<file path="src/rtl/multicycle_ctrl.sv">
// Multicycle control FSM: sequences each instruction through IF/ID/EXE/MEM/WB,
// drives the fetch handshake (PCWre/PCSrc/IRWre) and the datapath selects.
// Optional build macro: ILLEGAL_OP_TRAP_EN -- when defined, an unlisted opcode
// in ID halts the machine with illegal=1; otherwise it is executed as a NOP.
module multicycle_ctrl #(
  parameter int OPW = 6,
  parameter int STW = 3
) (
  input  logic           clk,
  input  logic           rst,
  input  logic [OPW-1:0] opcode,
  input  logic           zero,
  input  logic           sign,
  output logic           PCWre,
  output logic [1:0]     PCSrc,
  output logic           IRWre,
  output logic           ALUSrcA,
  output logic           ALUSrcB,
  output logic [2:0]     ALUOp,
  output logic           ExtSel,
  output logic           RegWre,
  output logic [1:0]     RegDst,
  output logic [1:0]     WrRegDSrc,
  output logic           mRD,
  output logic           mWR,
  output logic [STW-1:0] state,
  output logic           illegal
);

  typedef enum logic [STW-1:0] {
    S_IF     = 3'b000,
    S_ID     = 3'b001,  // also the halt state, qualified by halted_q
    S_EXE_LS = 3'b010,
    S_MEM    = 3'b011,
    S_WB_L   = 3'b100,
    S_EXE_BR = 3'b101,
    S_EXE_AL = 3'b110,
    S_WB_AL  = 3'b111
  } state_e;

  localparam logic [OPW-1:0] OP_ADD   = 6'b000000;
  localparam logic [OPW-1:0] OP_SUB   = 6'b000001;
  localparam logic [OPW-1:0] OP_ADDIU = 6'b000010;
  localparam logic [OPW-1:0] OP_AND   = 6'b010000;
  localparam logic [OPW-1:0] OP_ANDI  = 6'b010001;
  localparam logic [OPW-1:0] OP_ORI   = 6'b010010;
  localparam logic [OPW-1:0] OP_XORI  = 6'b010011;
  localparam logic [OPW-1:0] OP_OR    = 6'b010100;
  localparam logic [OPW-1:0] OP_SLL   = 6'b011000;
  localparam logic [OPW-1:0] OP_SLTI  = 6'b100110;
  localparam logic [OPW-1:0] OP_SLT   = 6'b100111;
  localparam logic [OPW-1:0] OP_SW    = 6'b110000;
  localparam logic [OPW-1:0] OP_LW    = 6'b110001;
  localparam logic [OPW-1:0] OP_BEQ   = 6'b110100;
  localparam logic [OPW-1:0] OP_BNE   = 6'b110101;
  localparam logic [OPW-1:0] OP_BLTZ  = 6'b110110;
  localparam logic [OPW-1:0] OP_J     = 6'b111000;
  localparam logic [OPW-1:0] OP_JR    = 6'b111001;
  localparam logic [OPW-1:0] OP_JAL   = 6'b111010;
  localparam logic [OPW-1:0] OP_HALT  = 6'b111111;

  state_e state_q, state_d;
  logic   halted_q, halted_d;
`ifdef ILLEGAL_OP_TRAP_EN
  logic   illegal_q, illegal_d;
`endif

  // State, halt and trap registers; reset aborts any instruction in flight.
  always_ff @(posedge clk or negedge rst) begin
    if (!rst) begin
      state_q   <= S_IF;
      halted_q  <= 1'b0;
`ifdef ILLEGAL_OP_TRAP_EN
      illegal_q <= 1'b0;
`endif
    end else begin
      // NOTE: sequential state uses non-blocking assignment so every flop
      // samples the pre-edge values, independent of block ordering.
      state_q   <= state_d;
      halted_q  <= halted_d;
`ifdef ILLEGAL_OP_TRAP_EN
      illegal_q <= illegal_d;
`endif
    end
  end

  // Next-state and output decode; everything is forced to 0 while rst is low.
  always_comb begin
    // NOTE: every output and next-state value gets a default first, so no
    // path through the case statements can leave one unassigned (no latches).
    state_d   = state_q;
    halted_d  = halted_q;
`ifdef ILLEGAL_OP_TRAP_EN
    illegal_d = illegal_q;
`endif
    PCWre     = 1'b0;
    PCSrc     = 2'b00;
    IRWre     = 1'b0;
    ALUSrcA   = 1'b0;
    ALUSrcB   = 1'b0;
    ALUOp     = 3'b000;
    ExtSel    = 1'b0;
    RegWre    = 1'b0;
    RegDst    = 2'b00;
    WrRegDSrc = 2'b00;
    mRD       = 1'b0;
    mWR       = 1'b0;

    if (rst && !halted_q) begin
      unique case (state_q)
        S_IF: begin
          IRWre   = 1'b1;
          state_d = S_ID;
        end

        S_ID: begin
          case (opcode)
            OP_J: begin
              PCSrc   = 2'b11;
              PCWre   = 1'b1;
              state_d = S_IF;
            end
            OP_JAL: begin
              PCSrc     = 2'b11;
              RegDst    = 2'b00;
              WrRegDSrc = 2'b10;
              RegWre    = 1'b1;
              PCWre     = 1'b1;
              state_d   = S_IF;
            end
            OP_JR: begin
              PCSrc   = 2'b10;
              PCWre   = 1'b1;
              state_d = S_IF;
            end
            OP_HALT:                 halted_d = 1'b1;
            OP_BEQ, OP_BNE, OP_BLTZ: state_d  = S_EXE_BR;
            OP_SW, OP_LW:            state_d  = S_EXE_LS;
            OP_ADD, OP_SUB, OP_ADDIU, OP_AND, OP_ANDI, OP_ORI, OP_XORI,
            OP_OR, OP_SLL, OP_SLTI, OP_SLT:
                                     state_d  = S_EXE_AL;
            default: begin
`ifdef ILLEGAL_OP_TRAP_EN
              halted_d  = 1'b1;
              illegal_d = 1'b1;
`else
              PCWre   = 1'b1;
              state_d = S_IF;
`endif
            end
          endcase
        end

        S_EXE_AL: begin
          case (opcode)
            OP_SUB:   ALUOp = 3'b001;
            OP_ADDIU: begin ALUSrcB = 1'b1; ExtSel = 1'b1; end
            OP_AND:   ALUOp = 3'b100;
            OP_ANDI:  begin ALUOp = 3'b100; ALUSrcB = 1'b1; end
            OP_ORI:   begin ALUOp = 3'b011; ALUSrcB = 1'b1; end
            OP_XORI:  begin ALUOp = 3'b111; ALUSrcB = 1'b1; end
            OP_OR:    ALUOp = 3'b011;
            OP_SLL:   begin ALUOp = 3'b010; ALUSrcA = 1'b1; end
            OP_SLTI:  begin ALUOp = 3'b110; ALUSrcB = 1'b1; ExtSel = 1'b1; end
            OP_SLT:   ALUOp = 3'b110;
            default:  ALUOp = 3'b000;  // add
          endcase
          state_d = S_WB_AL;
        end

        S_WB_AL: begin
          RegWre = 1'b1;
          case (opcode)
            OP_ADDIU, OP_ANDI, OP_ORI, OP_XORI, OP_SLTI: RegDst = 2'b01;
            default:                                     RegDst = 2'b10;
          endcase
          PCWre   = 1'b1;
          state_d = S_IF;
        end

        S_EXE_BR: begin
          ALUOp  = 3'b001;
          ExtSel = 1'b1;
          PCWre  = 1'b1;
          case (opcode)
            OP_BEQ:  PCSrc = zero  ? 2'b01 : 2'b00;
            OP_BNE:  PCSrc = !zero ? 2'b01 : 2'b00;
            OP_BLTZ: PCSrc = sign  ? 2'b01 : 2'b00;
            default: PCSrc = 2'b00;
          endcase
          state_d = S_IF;
        end

        S_EXE_LS: begin
          ALUSrcB = 1'b1;
          ExtSel  = 1'b1;
          state_d = S_MEM;
        end

        S_MEM: begin
          if (opcode == OP_LW) begin
            mRD     = 1'b1;
            state_d = S_WB_L;
          end else begin
            mWR     = 1'b1;
            PCWre   = 1'b1;
            state_d = S_IF;
          end
        end

        S_WB_L: begin
          mRD       = 1'b1;
          RegWre    = 1'b1;
          WrRegDSrc = 2'b01;
          RegDst    = 2'b01;
          PCWre     = 1'b1;
          state_d   = S_IF;
        end

        default: state_d = S_IF;
      endcase
    end
  end

  // Debug state and trap flag, both masked while reset is held.
  always_comb begin
    state = rst ? state_q : S_IF;
`ifdef ILLEGAL_OP_TRAP_EN
    illegal = rst & illegal_q;
`else
    illegal = 1'b0;
`endif
  end

endmodule

</file>
<file path="config.mk">
export PLATFORM = asap7
export DESIGN_NAME = multicycle_ctrl
export DESIGN_NICKNAME = d
export VERILOG_FILES = /design/src/rtl/multicycle_ctrl.sv
export SDC_FILE = /design/constraint.sdc
export NUM_CORES = 1
export LEC_CHECK = 0
export ABC_AREA = 1
export BUFFER_PORTS_ARGS = -buffer_cell BUFx2_ASAP7_75t_R
export CAP_MARGIN = 20
export CORE_ASPECT_RATIO = 1.2
export CORE_MARGIN = 2
export CORE_UTILIZATION = 45
export CORNER = BC
export DETAILED_ROUTE_END_ITERATION = 7
export GPL_ROUTABILITY_DRIVEN = 0
export MAX_ROUTING_LAYER = M5
export PLACE_DENSITY = 0.71
export SLEW_MARGIN = 20
export SYNTH_ARGS = -nofsm -noshare
export SYNTH_HDL_FRONTEND = slang
export SYNTH_SLANG_ARGS = --single-unit
</file>
<file path="constraint.sdc">
# times in ps, capacitances in fF
create_clock -name clk -period 287 [get_ports clk]
set_input_delay 43.05 -clock clk [delete_from_list [all_inputs] [get_ports clk]]
set_output_delay 43.05 -clock clk [all_outputs]
set_load 5 [all_outputs]
</file>
<file path="asap7_excerpts/config.mk">
# From asap7/config.mk (excerpt)
# A value set with ?= is a default, which the design's own settings replace.
export DONT_USE_CELLS          = *x1p*_ASAP7* *xp*_ASAP7*
export DONT_USE_CELLS          += SDF* ICG*
export MIN_ROUTING_LAYER       ?= M2
export MIN_CLK_ROUTING_LAYER   ?= M4
export MAX_ROUTING_LAYER       ?= M7
</file>
<file path="asap7_excerpts/tech.lef">
# From asap7/lef/asap7_tech_1x_201209.lef (excerpt)
LAYER M2
  TYPE ROUTING ;
  DIRECTION HORIZONTAL ;
  WIDTH 0.018 ;
  PITCH 0.045 0.036 ;
END M2
LAYER M3
  TYPE ROUTING ;
  DIRECTION VERTICAL ;
  PITCH 0.036 ;
  WIDTH 0.018 ;
END M3
LAYER M4
  TYPE ROUTING ;
  DIRECTION HORIZONTAL ;
  PITCH 0.048 ;
  WIDTH 0.024 ;
END M4
LAYER M5
  TYPE ROUTING ;
  DIRECTION VERTICAL ;
  PITCH 0.048 ;
  WIDTH 0.024 ;
END M5
LAYER M6
  TYPE ROUTING ;
  DIRECTION HORIZONTAL ;
  PITCH 0.064 ;
  WIDTH 0.032 ;
END M6
LAYER M7
  TYPE ROUTING ;
  DIRECTION VERTICAL ;
  PITCH 0.064 ;
  WIDTH 0.032 ;
  TYPE ROUTING ;
  DIRECTION VERTICAL ;
END M7
# From asap7/lef/asap7sc7p5t_28_R_1x_220121a.lef (excerpt)
SITE asap7sc7p5t
  CLASS CORE ;
  SIZE 0.054 BY 0.270 ;
END asap7sc7p5t
</file>
<file path="asap7_excerpts/setRC.tcl">
# From asap7/setRC.tcl (excerpt)
# kohm/um and fF/um, for estimates until the routed wires are extracted.
set_layer_rc -layer M2 -resistance 4.62311E-02 -capacitance 1.84542E-01
set_layer_rc -layer M3 -resistance 3.63251E-02 -capacitance 1.53955E-01
set_layer_rc -layer M4 -resistance 2.03083E-02 -capacitance 1.89434E-01
set_layer_rc -layer M5 -resistance 1.93005E-02 -capacitance 1.71593E-01
set_layer_rc -layer M6 -resistance 1.18619E-02 -capacitance 1.76146E-01
set_layer_rc -layer M7 -resistance 1.25311E-02 -capacitance 1.47030E-01
set_wire_rc -signal -resistance 3.23151E-02 -capacitance 1.73323E-01
set_wire_rc -clock -resistance 5.13971E-02 -capacitance 1.44549E-01
</file>
<file path="asap7_excerpts/cells.lib">
/* Excerpt of the cell library that the flow read, with its values unchanged. Cells: for some kinds
   of gate, the type with the most instances after synthesis of run 1. It also covers part of the
   worst setup path after synthesis of run 1. Some of that path's arcs have their delay table, with
   only the index points near the path's slews and loads. The other tables are samples, cut to their
   first index points. Units and nominal conditions, the same in each file, are given once. Other
   cells, attributes and tables are omitted. */
/* asap7/lib/NLDM/asap7sc7p5t_INVBUF_RVT_FF_nldm_220122.lib.gz */
library (asap7sc7p5t_INVBUF_RVT_FF_nldm_211120) {
  delay_model : table_lookup;
  capacitive_load_unit (1,ff);
  leakage_power_unit : "1pW";
  time_unit : "1ps";
  voltage_unit : "1V";
  input_threshold_pct_fall : 50;
  input_threshold_pct_rise : 50;
  nom_temperature : 0;
  nom_voltage : 0.77;
  output_threshold_pct_fall : 50;
  output_threshold_pct_rise : 50;
  slew_lower_threshold_pct_fall : 10;
  slew_lower_threshold_pct_rise : 10;
  slew_upper_threshold_pct_fall : 90;
  slew_upper_threshold_pct_rise : 90;
  operating_conditions (PVT_0P77V_0C) {
    process : 1;
    temperature : 0;
    voltage : 0.77;
  }
  lu_table_template (delay_template_7x7_x1) {
    variable_1 : input_net_transition;
    variable_2 : total_output_net_capacitance;
  }
  cell (INVx1_ASAP7_75t_R) {
    area : 0.04374;
    leakage_power () {
      value : 32.6162;
    }
    pin (Y) {
      direction : output;
      function : "!A";
      max_capacitance : 46.08;
    }
    pin (A) {
      direction : input;
      capacitance : 0.683716;
    }
  }
  cell (INVx4_ASAP7_75t_R) {
    area : 0.08748;
    pin (Y) {
      direction : output;
      function : "!A";
      max_capacitance : 184.32;
      timing () {
        related_pin : "A";
        timing_sense : negative_unate;
        timing_type : combinational;
        cell_rise (delay_template_7x7_x1) {
          index_1 ("40, 80, 160");
          index_2 ("5.76, 11.52, 23.04");
          values ( \
            "15.041, 21.2557, 30.6438", \
            "20.26, 28.5078, 41.0482", \
            "27.5281, 38.6794, 55.2706" \
          );
        }
      }
    }
    pin (A) {
      direction : input;
      capacitance : 2.5933;
    }
  }
}
/* asap7/lib/NLDM/asap7sc7p5t_SIMPLE_RVT_FF_nldm_211120.lib.gz */
library (asap7sc7p5t_SIMPLE_RVT_FF_nldm_250407) {
  lu_table_template (delay_template_7x7) {
    variable_1 : input_net_transition;
    variable_2 : total_output_net_capacitance;
  }
  power_lut_template (power_template_7x7) {
    variable_1 : input_transition_time;
    variable_2 : total_output_net_capacitance;
  }
  cell (AND3x4_ASAP7_75t_R) {
    area : 0.20412;
    pin (Y) {
      direction : output;
      function : "(A * B * C)";
      max_capacitance : 184.32;
      timing () {
        related_pin : "A";
        timing_sense : positive_unate;
        timing_type : combinational;
        cell_rise (delay_template_7x7) {
          index_1 ("10, 20");
          index_2 ("2.88, 5.76, 11.52");
          values ( \
            "20.2761, 23.2272, 28.1232", \
            "23.0439, 25.983, 30.875" \
          );
        }
      }
    }
    pin (A) {
      direction : input;
      capacitance : 1.08526;
    }
    pin (B) {
      direction : input;
      capacitance : 1.04071;
    }
    pin (C) {
      direction : input;
      capacitance : 1.07619;
    }
  }
  cell (NAND2x1_ASAP7_75t_R) {
    area : 0.08748;
    cell_leakage_power : 73.0228;
    leakage_power () {
      value : 73.0228;
    }
    pin (Y) {
      direction : output;
      function : "(!A) + (!B)";
      max_capacitance : 46.08;
    }
    pin (A) {
      direction : input;
      capacitance : 1.07898;
    }
    pin (B) {
      direction : input;
      capacitance : 1.08055;
    }
  }
  cell (NAND3x1_ASAP7_75t_R) {
    area : 0.16038;
    pin (Y) {
      direction : output;
      function : "(!A) + (!B) + (!C)";
      max_capacitance : 46.08;
      timing () {
        related_pin : "A";
        timing_sense : negative_unate;
        timing_type : combinational;
        cell_fall (delay_template_7x7) {
          index_1 ("10, 20");
          index_2 ("2.88, 5.76");
          values ( \
            "11.1899, 16.9259", \
            "13.7999, 19.8334" \
          );
        }
      }
    }
    pin (A) {
      direction : input;
      capacitance : 1.42068;
    }
    pin (B) {
      direction : input;
      capacitance : 1.38196;
    }
    pin (C) {
      direction : input;
      capacitance : 1.33341;
    }
  }
  cell (NOR2x1_ASAP7_75t_R) {
    area : 0.08748;
    cell_leakage_power : 45.8729;
    leakage_power () {
      value : 45.8729;
    }
    pin (Y) {
      direction : output;
      function : "(!A * !B)";
      max_capacitance : 46.08;
      internal_power () {
        related_pin : "B";
        rise_power (power_template_7x7) {
          index_1 ("5, 10, 20");
          index_2 ("0.72, 1.44");
          values ( \
            "0.582777, 0.596245", \
            "0.567803, 0.578972", \
            "0.565157, 0.570824" \
          );
        }
      }
    }
    pin (A) {
      direction : input;
      capacitance : 1.08944;
    }
    pin (B) {
      direction : input;
      capacitance : 1.10419;
    }
  }
}
/* asap7/lib/NLDM/asap7sc7p5t_SEQ_RVT_FF_nldm_220123.lib */
library (asap7sc7p5t_SEQ_RVT_FF_nldm_220123) {
  lu_table_template (delay_template_7x7) {
    variable_1 : input_net_transition;
    variable_2 : total_output_net_capacitance;
  }
  cell (DFFASRHQNx1_ASAP7_75t_R) {
    area : 0.37908;
    pin (QN) {
      direction : output;
      function : "IQN";
      max_capacitance : 46.08;
      timing () {
        related_pin : "CLK";
        timing_sense : non_unate;
        timing_type : rising_edge;
        cell_fall (delay_template_7x7) {
          index_1 ("5, 10, 20");
          index_2 ("5.76, 11.52, 23.04");
          values ( \
            "56.3899, 71.9257, 99.6584", \
            "57.9249, 73.4601, 101.169", \
            "60.73, 76.2625, 103.966" \
          );
        }
      }
    }
    pin (CLK) {
      direction : input;
      capacitance : 0.503152;
    }
    pin (D) {
      direction : input;
      capacitance : 0.623429;
    }
    pin (RESETN) {
      direction : input;
      capacitance : 0.802909;
    }
    pin (SETN) {
      direction : input;
      capacitance : 1.16446;
    }
    ff (IQN,IQNN) {
      clear : "!SETN";
      clocked_on : "CLK";
      next_state : "!D";
      preset : "!RESETN";
    }
  }
}
</file>
# After elaboration in Yosys (flattened, before gate mapping)
# Cells that the tools add are included.
dict set report classes {
  addsub 0
  n_mul 0
  div_mod_pow 0
  magnitude_cmp 0
  eq_ne 27
  n_shift 0
  mux 43
  bitwise_logic 0
  reduce_logical 19
}
# operator n
set op_table {}
lappend op_table {{6-bit == test, second input constant} 11}
lappend op_table {{6-bit by 5-bit == test with 1-bit output, second input constant} 6}
lappend op_table {{3-bit case mux with 6 select lines} 2}
lappend op_table {{1-bit two-way mux} 21}
lappend op_table {{17-bit OR reduction} 1}
lappend op_table {{2-bit case mux with 2 select lines} 4}
lappend op_table {{2-bit OR reduction} 8}
lappend op_table {{3-bit == test, second input constant} 4}
lappend op_table {{3-bit case mux with 4 select lines} 1}
lappend op_table {{11-bit OR reduction} 1}
lappend op_table {{2-bit two-way mux} 5}
lappend op_table {{3-bit two-way mux} 3}
lappend op_table {{1-bit case mux with 2 select lines} 4}
lappend op_table {{3-bit by 2-bit == test with 1-bit output, second input constant} 2}
lappend op_table {{6-bit by 1-bit == test with 1-bit output, second input constant} 1}
lappend op_table {{6-bit by 2-bit == test with 1-bit output, second input constant} 1}
lappend op_table {{6-bit zero test} 1}
lappend op_table {{1-bit case mux with 3 select lines} 2}
lappend op_table {{3-bit case mux with 2 select lines} 1}
lappend op_table {{3-bit OR reduction} 2}
lappend op_table {{5-bit OR reduction} 1}
lappend op_table {{3-bit by 1-bit == test with 1-bit output, second input constant} 1}
lappend op_table {{3-bit zero test} 1}
lappend op_table {{3-bit AND reduction} 1}
lappend op_table {{other kinds (4)} 4}
dict set report word_totals {
  regBits 4
  latchBits 0
  mem_bits_rw 0
  mem_bits_ro 0
  input_bits 10
  output_inout_bits 21
  word_cells 91
  memories 0
}

# Longest topological paths before layout
# Gate-level depths: netlist of run 1.
dict set report depth {
  ltp_word 5
  mapped_depth 8
  ltp_nobuf 8
}

# Worst setup path before layout of run 1
# Ideal clock, no wire load.
dict set report synth_timing {
  path_kind {register -> output}
  startpoint {register state_q[0]}
  endpoint {output RegWre}
  arrival_time_ps 158.7
  t_required_ps 244.0
  slack_ps 85.3
  stages_incl_launch_ff 6
  n_path_buf 0
  cell_sequence {DFFASRHQNx1 INVx4 AND3x4 AND3x1 NAND3x1 OAI21x1}
}
dict set report synth_via {
  elab_chain_cells 4
  elab_cells_between_ends 6
  classes_between {3 x eq/ne; 2 x mux; 1 x reduce/logical}
}
# element line_no
set synth_rtl {}
lappend synth_rtl {{from (decl)} 62} ;# state_e state_q, state_d;
lappend synth_rtl {{from (signal assigned)} 79} ;# state_q <= state_d;
lappend synth_rtl {{3-bit == test} 110} ;# unique case (state_q)
lappend synth_rtl {{2-bit OR reduction (no source line)} n/a}
lappend synth_rtl {{1-bit case mux with 2 select lines *} 110}
lappend synth_rtl {{1-bit two-way mux *} 109} ;# if (rst && !halted_q) begin
lappend synth_rtl {{to (decl)} 21} ;# output logic RegWre,
# Every way passes the cells marked *; elsewhere a longest branch is shown, timed or not.

# Final worst setup path of run 1
# Ends and elaborated chain as after synthesis.

# The excerpt's cells in the synthesized netlist of run 1
# cell_type n total_area_um2
set synth_cells_by_type {}
lappend synth_cells_by_type {NOR2x1 23 2.012}
lappend synth_cells_by_type {INVx1 19 0.831}
lappend synth_cells_by_type {NAND2x1 18 1.575}
lappend synth_cells_by_type {NAND3x1 5 0.802}
lappend synth_cells_by_type {DFFASRHQNx1 4 1.516}
lappend synth_cells_by_type {AND3x4 1 0.204}
lappend synth_cells_by_type {INVx4 1 0.087}
lappend synth_cells_by_type {{other types (21)} 67 7.028}
lappend synth_cells_by_type {{all cells} 138 14.055}

# Slew, load and delay along the worst setup path after synthesis of run 1
# Ideal clock, no wire load.
dict set report synth_launch {
  path_kind {register -> output}
  launch_clock_arrival_ps 0.0
}
# cell_type pins edge_in_out input_transition_ps load_cap_fF cell_delay_ps out_arrival_ps
set synth_path_arcs {}
lappend synth_path_arcs {DFFASRHQNx1 {CLK to QN} {rise to fall} 0.0 6.00 55.5 55.5}
lappend synth_path_arcs {INVx4 {A to Y} {fall to rise} 41.6 5.90 15.4 70.9}
lappend synth_path_arcs {AND3x4 {A to Y} {rise to rise} 18.8 7.27 26.9 97.8}
lappend synth_path_arcs {AND3x1 {A to Y} {rise to rise} 17.2 2.07 23.7 121.5}
lappend synth_path_arcs {NAND3x1 {A to Y} {rise to fall} 17.1 3.56 14.5 136.0}
lappend synth_path_arcs {OAI21x1 {A2 to Y} {fall to rise} 22.1 5.00 22.7 158.7}
dict set report synth_path_end {
  arrival_time_ps 158.7
  t_required_ps 244.0
  slack_ps 85.3
}

==> results.toml, run 1 <==
[grt]
track_usage_pct = 5.24
grt_max_degree = 11
grt_first_pass_wirelength_um = 490
grt_pass1_vias = 1152
overflow = 0

[sta]
report.final.slew_viol_count = 0
final-hold-violation-count = 0
fin_crit_sh_pct = 85.6
final.setup.tns_ps = 0
setup_violations = 0
fin_hold_ws_ps = 13.3
worstMarginPinSlew_ps = 57.1
relSlewSlack_pct = 82.2
fin_skew_ps = 0.767
fin_crit_ps = 246
rsz0062_at_grt = "false"
worst_slack_ps = 41.4
fmax_mhz = 4070

[die]
io_pins = 31
num_rows = 22
dieArea_sq_um = 92.1
die_w_um = 9.10
start_util_pct = 47.1
die_h_um = 10.1
fp.coreArea_sq_um = 29.8

[layout]
finish.net_count = 180
n_antenna_cell = 0
nFillCells = 174
fin_util_pct = 57.9
area_growth_pct = 22.8
drive_gt1_share_pct = 34.5

[clock_tree]
cts_sinks = 4
cts_tree = "done"
cts_buffer_depth = 2
cts_root_buffer = "BUFx2"
cts_max_level = 1
cts_buffers = 3
cts_setup_buffers = 0
clkTransAtPathRegs_ps = 7
cts_hold_buf = 0
cts.repair.resized = 0
clock_latency_ps = 25

[pwr]
total_power_w = 0.0000650
irDropWorstVdd_v = 0.00356
p_per_area_mw_per_mm2 = 3770
p_leak_nw = 10.6

[logic_synthesis]
yosysMostFrequentCell = "NOR2x1"
yosysSeqAreaShare_pct = 10.8
yosys-top-cells-count = "23 x NOR2x1, 19 x INVx1, 18 x NAND2x1, 11 x OAI21x1, 8 x AND3x1"
synth_area_sq_um = 14.1
syn_inst = 138
synthAdderAreaFrac_pct = 0
ys_warn_count = 1
synth_largest_area_cell = "NOR2x1"
ys.flop_type = "DFFASRHQNx1"
netlist.area_leader.share_pct = 14.3
synth_xor_area_share_pct = 0
synth.area.top_cells = "NOR2x1 14%, NAND2x1 11%, DFFASRHQNx1 11%"
synthSimpleGateAreaFrac_pct = 50.1
ys_ff_latch = 4
synth_comb_area_leader = "simple AND/OR/NAND/NOR gates"
async_flop_share_pct = 100
avgSynthCellArea_sq_um = 0.102
synth-compound-area-share_pct = 25.2
yosysUniqueCellTypes = 28

[critical_path]
path_class = "reg2out"
critPathCaptureType = "output pin"
reg2regPathDepth = 6
cp.required_ps = 244
critPathMaxFanout = 6
crit_path_start_kind = "flip-flop"
arrival_ps = 203

[outcome]
outcome = "finished clean"

[worst_hold_path]
holdCritPathClass = "in2async"

[place]
post-dp-hpwl_um = 281
dp_slack_ps = 64.6
placement.io_buffers = 29

[routing]
drt_iter0_markers = 12
drc_errors = 0
via_per_inst = 5.53
wl_per_cell_um = 1.44
via_count = 1172
ant_nets = 0
first_pass_iters = 2
postRouteWirelength_um = 306

[run]
cap_violations = 0
layer usage:
metal	GRT usage (%)	up-vias	wire [um]
M7	-	-	0
M6	-	0	0
M5	2.11	0	22
M4	1.01	15	32
M3	8.26	54	148
M2	8.12	609	104
M1	-	494	-
stage by stage:
step           cells  instance area (sq um)
2_1_floorplan    141                   14.2
3_3_place_gp     209                   17.0
3_5_place_dp     209                   17.0
4_1_cts          212                   17.3
5_1_grt          212                   17.3
6_report         212                   17.3
state kept, by name, summed over array words and instances (netlist names):
signal    count
state_q       3
halted_q      1
power breakdown:
part | total, W | switching, W | internal [W]
Combinational | 0.0000263 | 0.0000188 | 0.00000752
Sequential | 0.0000165 | 0 | 0.0000165
Clock | 0.0000223 | 0.00000854 | 0.0000138
Total | 0.0000650 | 0.0000273 | 0.0000377
cells in the final DEF, fill, tap and decap left out:
cell,count
AND3x1,8
AOI21x1,7
NAND2x1,18
AOI22x1,3
NOR2x2,1
INVx1,19
OR4x1,2
TIEHIx1,4
OAI21x1,11
INVx2,4
INVx4,1
NAND2x2,1
OA21x2,5
INVx5,1
TIELOx1,1
AND2x2,7
BUFx2,32
AO21x1,3
OR2x2,1
AND3x4,1
NOR3x1,2
NAND3x1,5
AO211x2,1
AND4x2,2
INVx3,1
NOR2x1,23
DFFASRHQNx1,4
area by class of cell:
type / count / area, sq um / area share (%)
multi-input cells: 101 / 10.6 / 61.3
repair buffers: 29 / 2.11 / 12.2
flip-flops and latches: 4 / 1.52 / 8.78
inverters: 26 / 1.33 / 7.69
well taps: 44 / 1.28 / 7.43
clock buffers: 3 / 0.219 / 1.27
tie cells: 5 / 0.219 / 1.27
worst paths after layout:
check                            from         end  slack (ps)
max in group asynchronous         rst    halted_q         264
max reg2reg                state_q[0]  state_q[2]         109
min in group clk             halted_q    halted_q          38
min reg2reg                  halted_q    halted_q          38
min                               rst  state_q[2]          13
max                        state_q[0]      RegWre          41
cells by family after synthesis:
group                  Yosys count
AOI/OAI and AO/OA               30
buffers and inverters           31
DFF                              4
other                            2
and+or+nand+nor                 71
critical path, stage by stage (launching register included):
cell and delay, ps:
DFFASRHQNx1 59, INVx4 16, AND3x4 27, AND3x1 25
NAND3x1 16, OAI21x1 11, BUFx2 21
Power figures use the tool's default switching activity.
==> inputs of run 2 (changes only) <==
Settings changed: CORE_MARGIN 2 to default, HOLD_SLACK_MARGIN from default to 6.0.
==> run 2 against run 1 <==
Effect of this change: die area fell by 37%; worst hold slack improved by 0.34 ps; largest power group unchanged; core utilization did not move; cell count did not move; via count rose by 1.8%; worst setup slack got worse by 2.5 ps; power fell by 0.19%; design area did not move; sequential share of layout area did not move; register-to-register slack barely moved.
==> results.toml, run 2 (synthesis gave the netlist of run 1 again) <==
[sta]
setup_violations = 0
final-hold-violation-count = 0
fin_crit_ps = 248
worstMarginPinSlew_ps = 56.2
fin_skew_ps = 0.764
rsz0062_at_grt = "false"
fmax_mhz = 4030
fin_crit_sh_pct = 86.4
final.setup.tns_ps = 0
report.final.slew_viol_count = 0
relSlewSlack_pct = 82.4

[layout]
largest_reg_flops = 3
regArea_sq_um = 1.52
drive_gt1_share_pct = 34.5
final_common_cell = "BUFx2"
reg_top3 = "state_q (3), halted_q (1)"
multi_input_area_sq_um = 10.6
nFillCells = 197
n_antenna_cell = 0
mostFrequentLayoutCells = "32 x BUFx2, 23 x NOR2x1, 19 x INVx1"
largest-register = "state_q"
finish.net_count = 180
area_growth_pct = 22.8
final_cell_area_sq_um = 17.3

[die]
start_util_pct = 47.1
dieArea_sq_um = 57.7
num_rows = 22
die_w_um = 7.10
die_h_um = 8.12
io_pins = 31
fp.coreArea_sq_um = 29.8

[grt]
overflow = 0
grt_pass1_vias = 1165
grt_max_degree = 11
track_usage_pct = 8.03
grt_first_pass_wirelength_um = 475

[routing]
ant_nets = 0
drc_errors = 0
first_pass_iters = 2
drt_iter0_markers = 20
via_count = 1193
wl_per_cell_um = 1.33
postRouteWirelength_um = 281
via_per_inst = 5.63

[pwr]
p_per_area_mw_per_mm2 = 3760
p_leak_nw = 10.6
total_power_w = 0.0000649
irDropWorstVdd_v = 0.00283

[clock_tree]
cts_buffers = 3
cts_sinks = 4
cts_hold_buf = 0
cts_setup_buffers = 0
clkTransAtPathRegs_ps = 7
cts_tree = "done"
cts_max_level = 1
cts.repair.resized = 0
cts_buffer_depth = 2
cts_root_buffer = "BUFx2"
clock_latency_ps = 25

[critical_path]
crit_path_start_kind = "flip-flop"
arrival_ps = 205
critPathTopFamily = "simple AND/OR/NAND/NOR gates"
cp.required_ps = 244
path_buf_inv = 2
critPathMaxStageDelay_ps = 59
critPathMaxFanout = 6
path_class = "reg2out"
path_cells = "INVx4, AND3x4, AND3x1, NAND3x1, OAI21x1, BUFx2"
critical-path-slowest-cell = "DFFASRHQNx1"
critPathCaptureType = "output pin"

[place]
postPlaceCellArea_sq_um = 17.0
placement.io_buffers = 29
post-dp-hpwl_um = 251

[worst_hold_path]
holdCritPathClass = "in2async"

[run]
cap_violations = 0

[outcome]
outcome = "finished clean"
==> run 2: metal layers <==
| layer | vias up | routed length (um) | GRT usage, % |
|---|---|---|---|
| M1 | 494 | - | - |
| M2 | 621 | 107 | 13.3 |
| M6 | 0 | 0 | - |
| M5 | 0 | 9 | 1.66 |
| M4 | 15 | 17 | 1.38 |
| M7 | - | 0 | - |
| M3 | 63 | 147 | 13.4 |
==> run 2: final cells by class <==
type	instances	share of cell area (%)
inverters	26	7.69
tie cells	5	1.27
multi-input cells	101	61.3
repair buffers	29	12.2
flip-flops and latches	4	8.78
clock buffers	3	1.27
well taps	44	7.43
==> run 2: final timing paths <==
check                           cells past startpoint       start  slack, ps    endpoint
max in group asynchronous                           1         rst        263    halted_q
worst min register to register                      1    halted_q         37    halted_q
worst max-delay path                                6  state_q[0]         39      RegWre
worst min-delay path                                1         rst         14  state_q[2]
min in group clk                                    1    halted_q         37    halted_q
worst max register to register                      6  state_q[0]        108  state_q[2]
==> run 2: through the flow <==
step	hold WS, ps	utilization [%]	setup slack, ps	cells
after floorplan	26.1	-	85.3	141
after global placement	37.0	57.1	66.3	209
after detailed placement	37.0	57.1	63.9	209
after CTS	13.6	57.9	40.6	212
after global routing	12.8	57.9	33.3	212
final	13.6	57.9	38.9	212
==> run 2: power by group <==
part | internal, W | leakage [nW] | switching [W]
clock network | 0.0000137 | 0.130 | 0.00000838
logic | 0.00000752 | 9.95 | 0.0000188
registers | 0.0000165 | 0.491 | 0
==> inputs of run 3 (changes only) <==
Settings changed: REMOVE_ABC_BUFFERS from default to 1.
==> run 3 against run 2 <==
Effect of this change: global-route usage about the same; clock skew increased by 0.13 ps; via count decreased by 1.7%; combinational power about the same; sequential share of layout area unchanged; register-to-register slack improved by 4 ps; clock-buffer cell count unchanged; critical path depth unchanged; worst setup slack improved by 2.7 ps; core utilization unchanged; non-clock buffer count unchanged; critical endpoint unchanged.
==> results.toml, run 3 (synthesis gave the netlist of run 1 again) <==
[sta]
fmax_mhz = 4080
relSlewSlack_pct = 82.7
report.final.slew_viol_count = 0
fin_crit_ps = 245
fin_crit_sh_pct = 85.5
fin_skew_ps = 0.893
rsz0062_at_grt = "false"
final-hold-violation-count = 0
worstMarginPinSlew_ps = 55.2
setup_violations = 0
final.setup.tns_ps = 0

[grt]
track_usage_pct = 8.00
overflow = 0
grt_first_pass_wirelength_um = 486
grt_max_degree = 11
grt_pass1_vias = 1186

[critical_path]
path_cells = "INVx4, AND3x4, AND3x1, NAND3x1, OAI21x1, BUFx2"
cp.required_ps = 244
critical-path-slowest-cell = "DFFASRHQNx1"
path_buf_inv = 2
crit_path_start_kind = "flip-flop"
critPathCaptureType = "output pin"
path_class = "reg2out"
arrival_ps = 202
critPathMaxFanout = 6
critPathMaxStageDelay_ps = 59
critPathTopFamily = "simple AND/OR/NAND/NOR gates"

[clock_tree]
cts_hold_buf = 0
cts_setup_buffers = 0
cts_sinks = 4
cts.repair.resized = 0
clock_latency_ps = 25
cts_tree = "done"
cts_max_level = 1
cts_root_buffer = "BUFx2"
cts_buffers = 3
cts_buffer_depth = 2
clkTransAtPathRegs_ps = 7

[layout]
nFillCells = 197
fin_util_pct = 57.9
drive_gt1_share_pct = 34.5
mostFrequentLayoutCells = "32 x BUFx2, 23 x NOR2x1, 19 x INVx1"
area_growth_pct = 22.8
finish.net_count = 180
n_antenna_cell = 0
multi_input_area_sq_um = 10.6
largest_reg_flops = 3
largest-register = "state_q"
final_cell_area_sq_um = 17.3
reg_top3 = "state_q (3), halted_q (1)"
final_common_cell = "BUFx2"
regArea_sq_um = 1.52

[pwr]
irDropWorstVdd_v = 0.00273
seqPwrFrac_pct = 25.5
clockPowerShare_pct = 33.7
power_switching_w = 0.0000268
p_per_area_mw_per_mm2 = 3740
switching_share_pct = 41.6
internal_power_w = 0.0000377
combPwrFrac_pct = 40.8
p_leak_nw = 10.6

[routing]
postRouteWirelength_um = 278
ant_nets = 0
via_count = 1173
wl_per_cell_um = 1.31
via_per_inst = 5.53
drt_iter0_markers = 18
first_pass_iters = 2
drc_errors = 0

[die]
dieArea_sq_um = 57.7
num_rows = 22
io_pins = 31
die_w_um = 7.10
start_util_pct = 47.1
die_h_um = 8.12
fp.coreArea_sq_um = 29.8

[outcome]
outcome = "finished clean"

[worst_hold_path]
holdCritPathClass = "in2async"

[run]
cap_violations = 0

[place]
post-dp-hpwl_um = 247
placement.io_buffers = 29
postPlaceCellArea_sq_um = 17.0
## run 3: area by class of cell
| class | instances | area share [%] |
|---|---|---|
| tie cells | 5 | 1.27 |
| well taps | 44 | 7.43 |
| flip-flops and latches | 4 | 8.78 |
| inverters | 26 | 7.69 |
| repair buffers | 29 | 12.2 |
| clock buffers | 3 | 1.27 |
| multi-input cells | 101 | 61.3 |
## run 3: per-stage QoR
step / setup WS, ps / hold slack [ps] / total power [W] / std cells
CTS: 42.3 / 14.5 / 0.0000647 / 212
global route: 34.8 / 14.0 / 0.0000669 / 212
global placement: 66.8 / 37.0 / 0.0000428 / 209
floorplan: 85.1 / 26.1 / 0.0000347 / 136
finish: 41.6 / 14.1 / 0.0000646 / 212
detailed placement: 63.1 / 37.3 / 0.0000431 / 209
## run 3: power groups by stage
stage	registers, W	clock network, W	logic (W)
2_1_floorplan	0.0000167	0	0.0000180
3_3_place_gp	0.0000167	0	0.0000261
3_5_place_dp	0.0000167	0	0.0000264
4_1_cts	0.0000165	0.0000218	0.0000264
5_1_grt	0.0000165	0.0000227	0.0000277
6_report	0.0000165	0.0000218	0.0000264
## run 3: layer usage
layer / routed length [um] / GRT usage (%) / vias up
M3: 147 / 13.6 / 51
M4: 13 / 1.31 / 19
M2: 106 / 12.9 / 609
M5: 11 / 1.59 / 0
M6: 0 / - / 0
M1: - / - / 494
M7: 0 / - / -
## run 3: path summary, 6_finish.rpt
path                       cells after the start    endpoint        from  slack, ps
setup / recovery                               6      RegWre  state_q[0]         42
hold / removal                                 1  state_q[2]         rst         14
setup reg to reg                               6  state_q[2]  state_q[0]        112
hold reg to reg                                1    halted_q    halted_q         37
max in group asynchronous                      1  state_q[1]         rst        263
min in group clk                               1    halted_q    halted_q         37
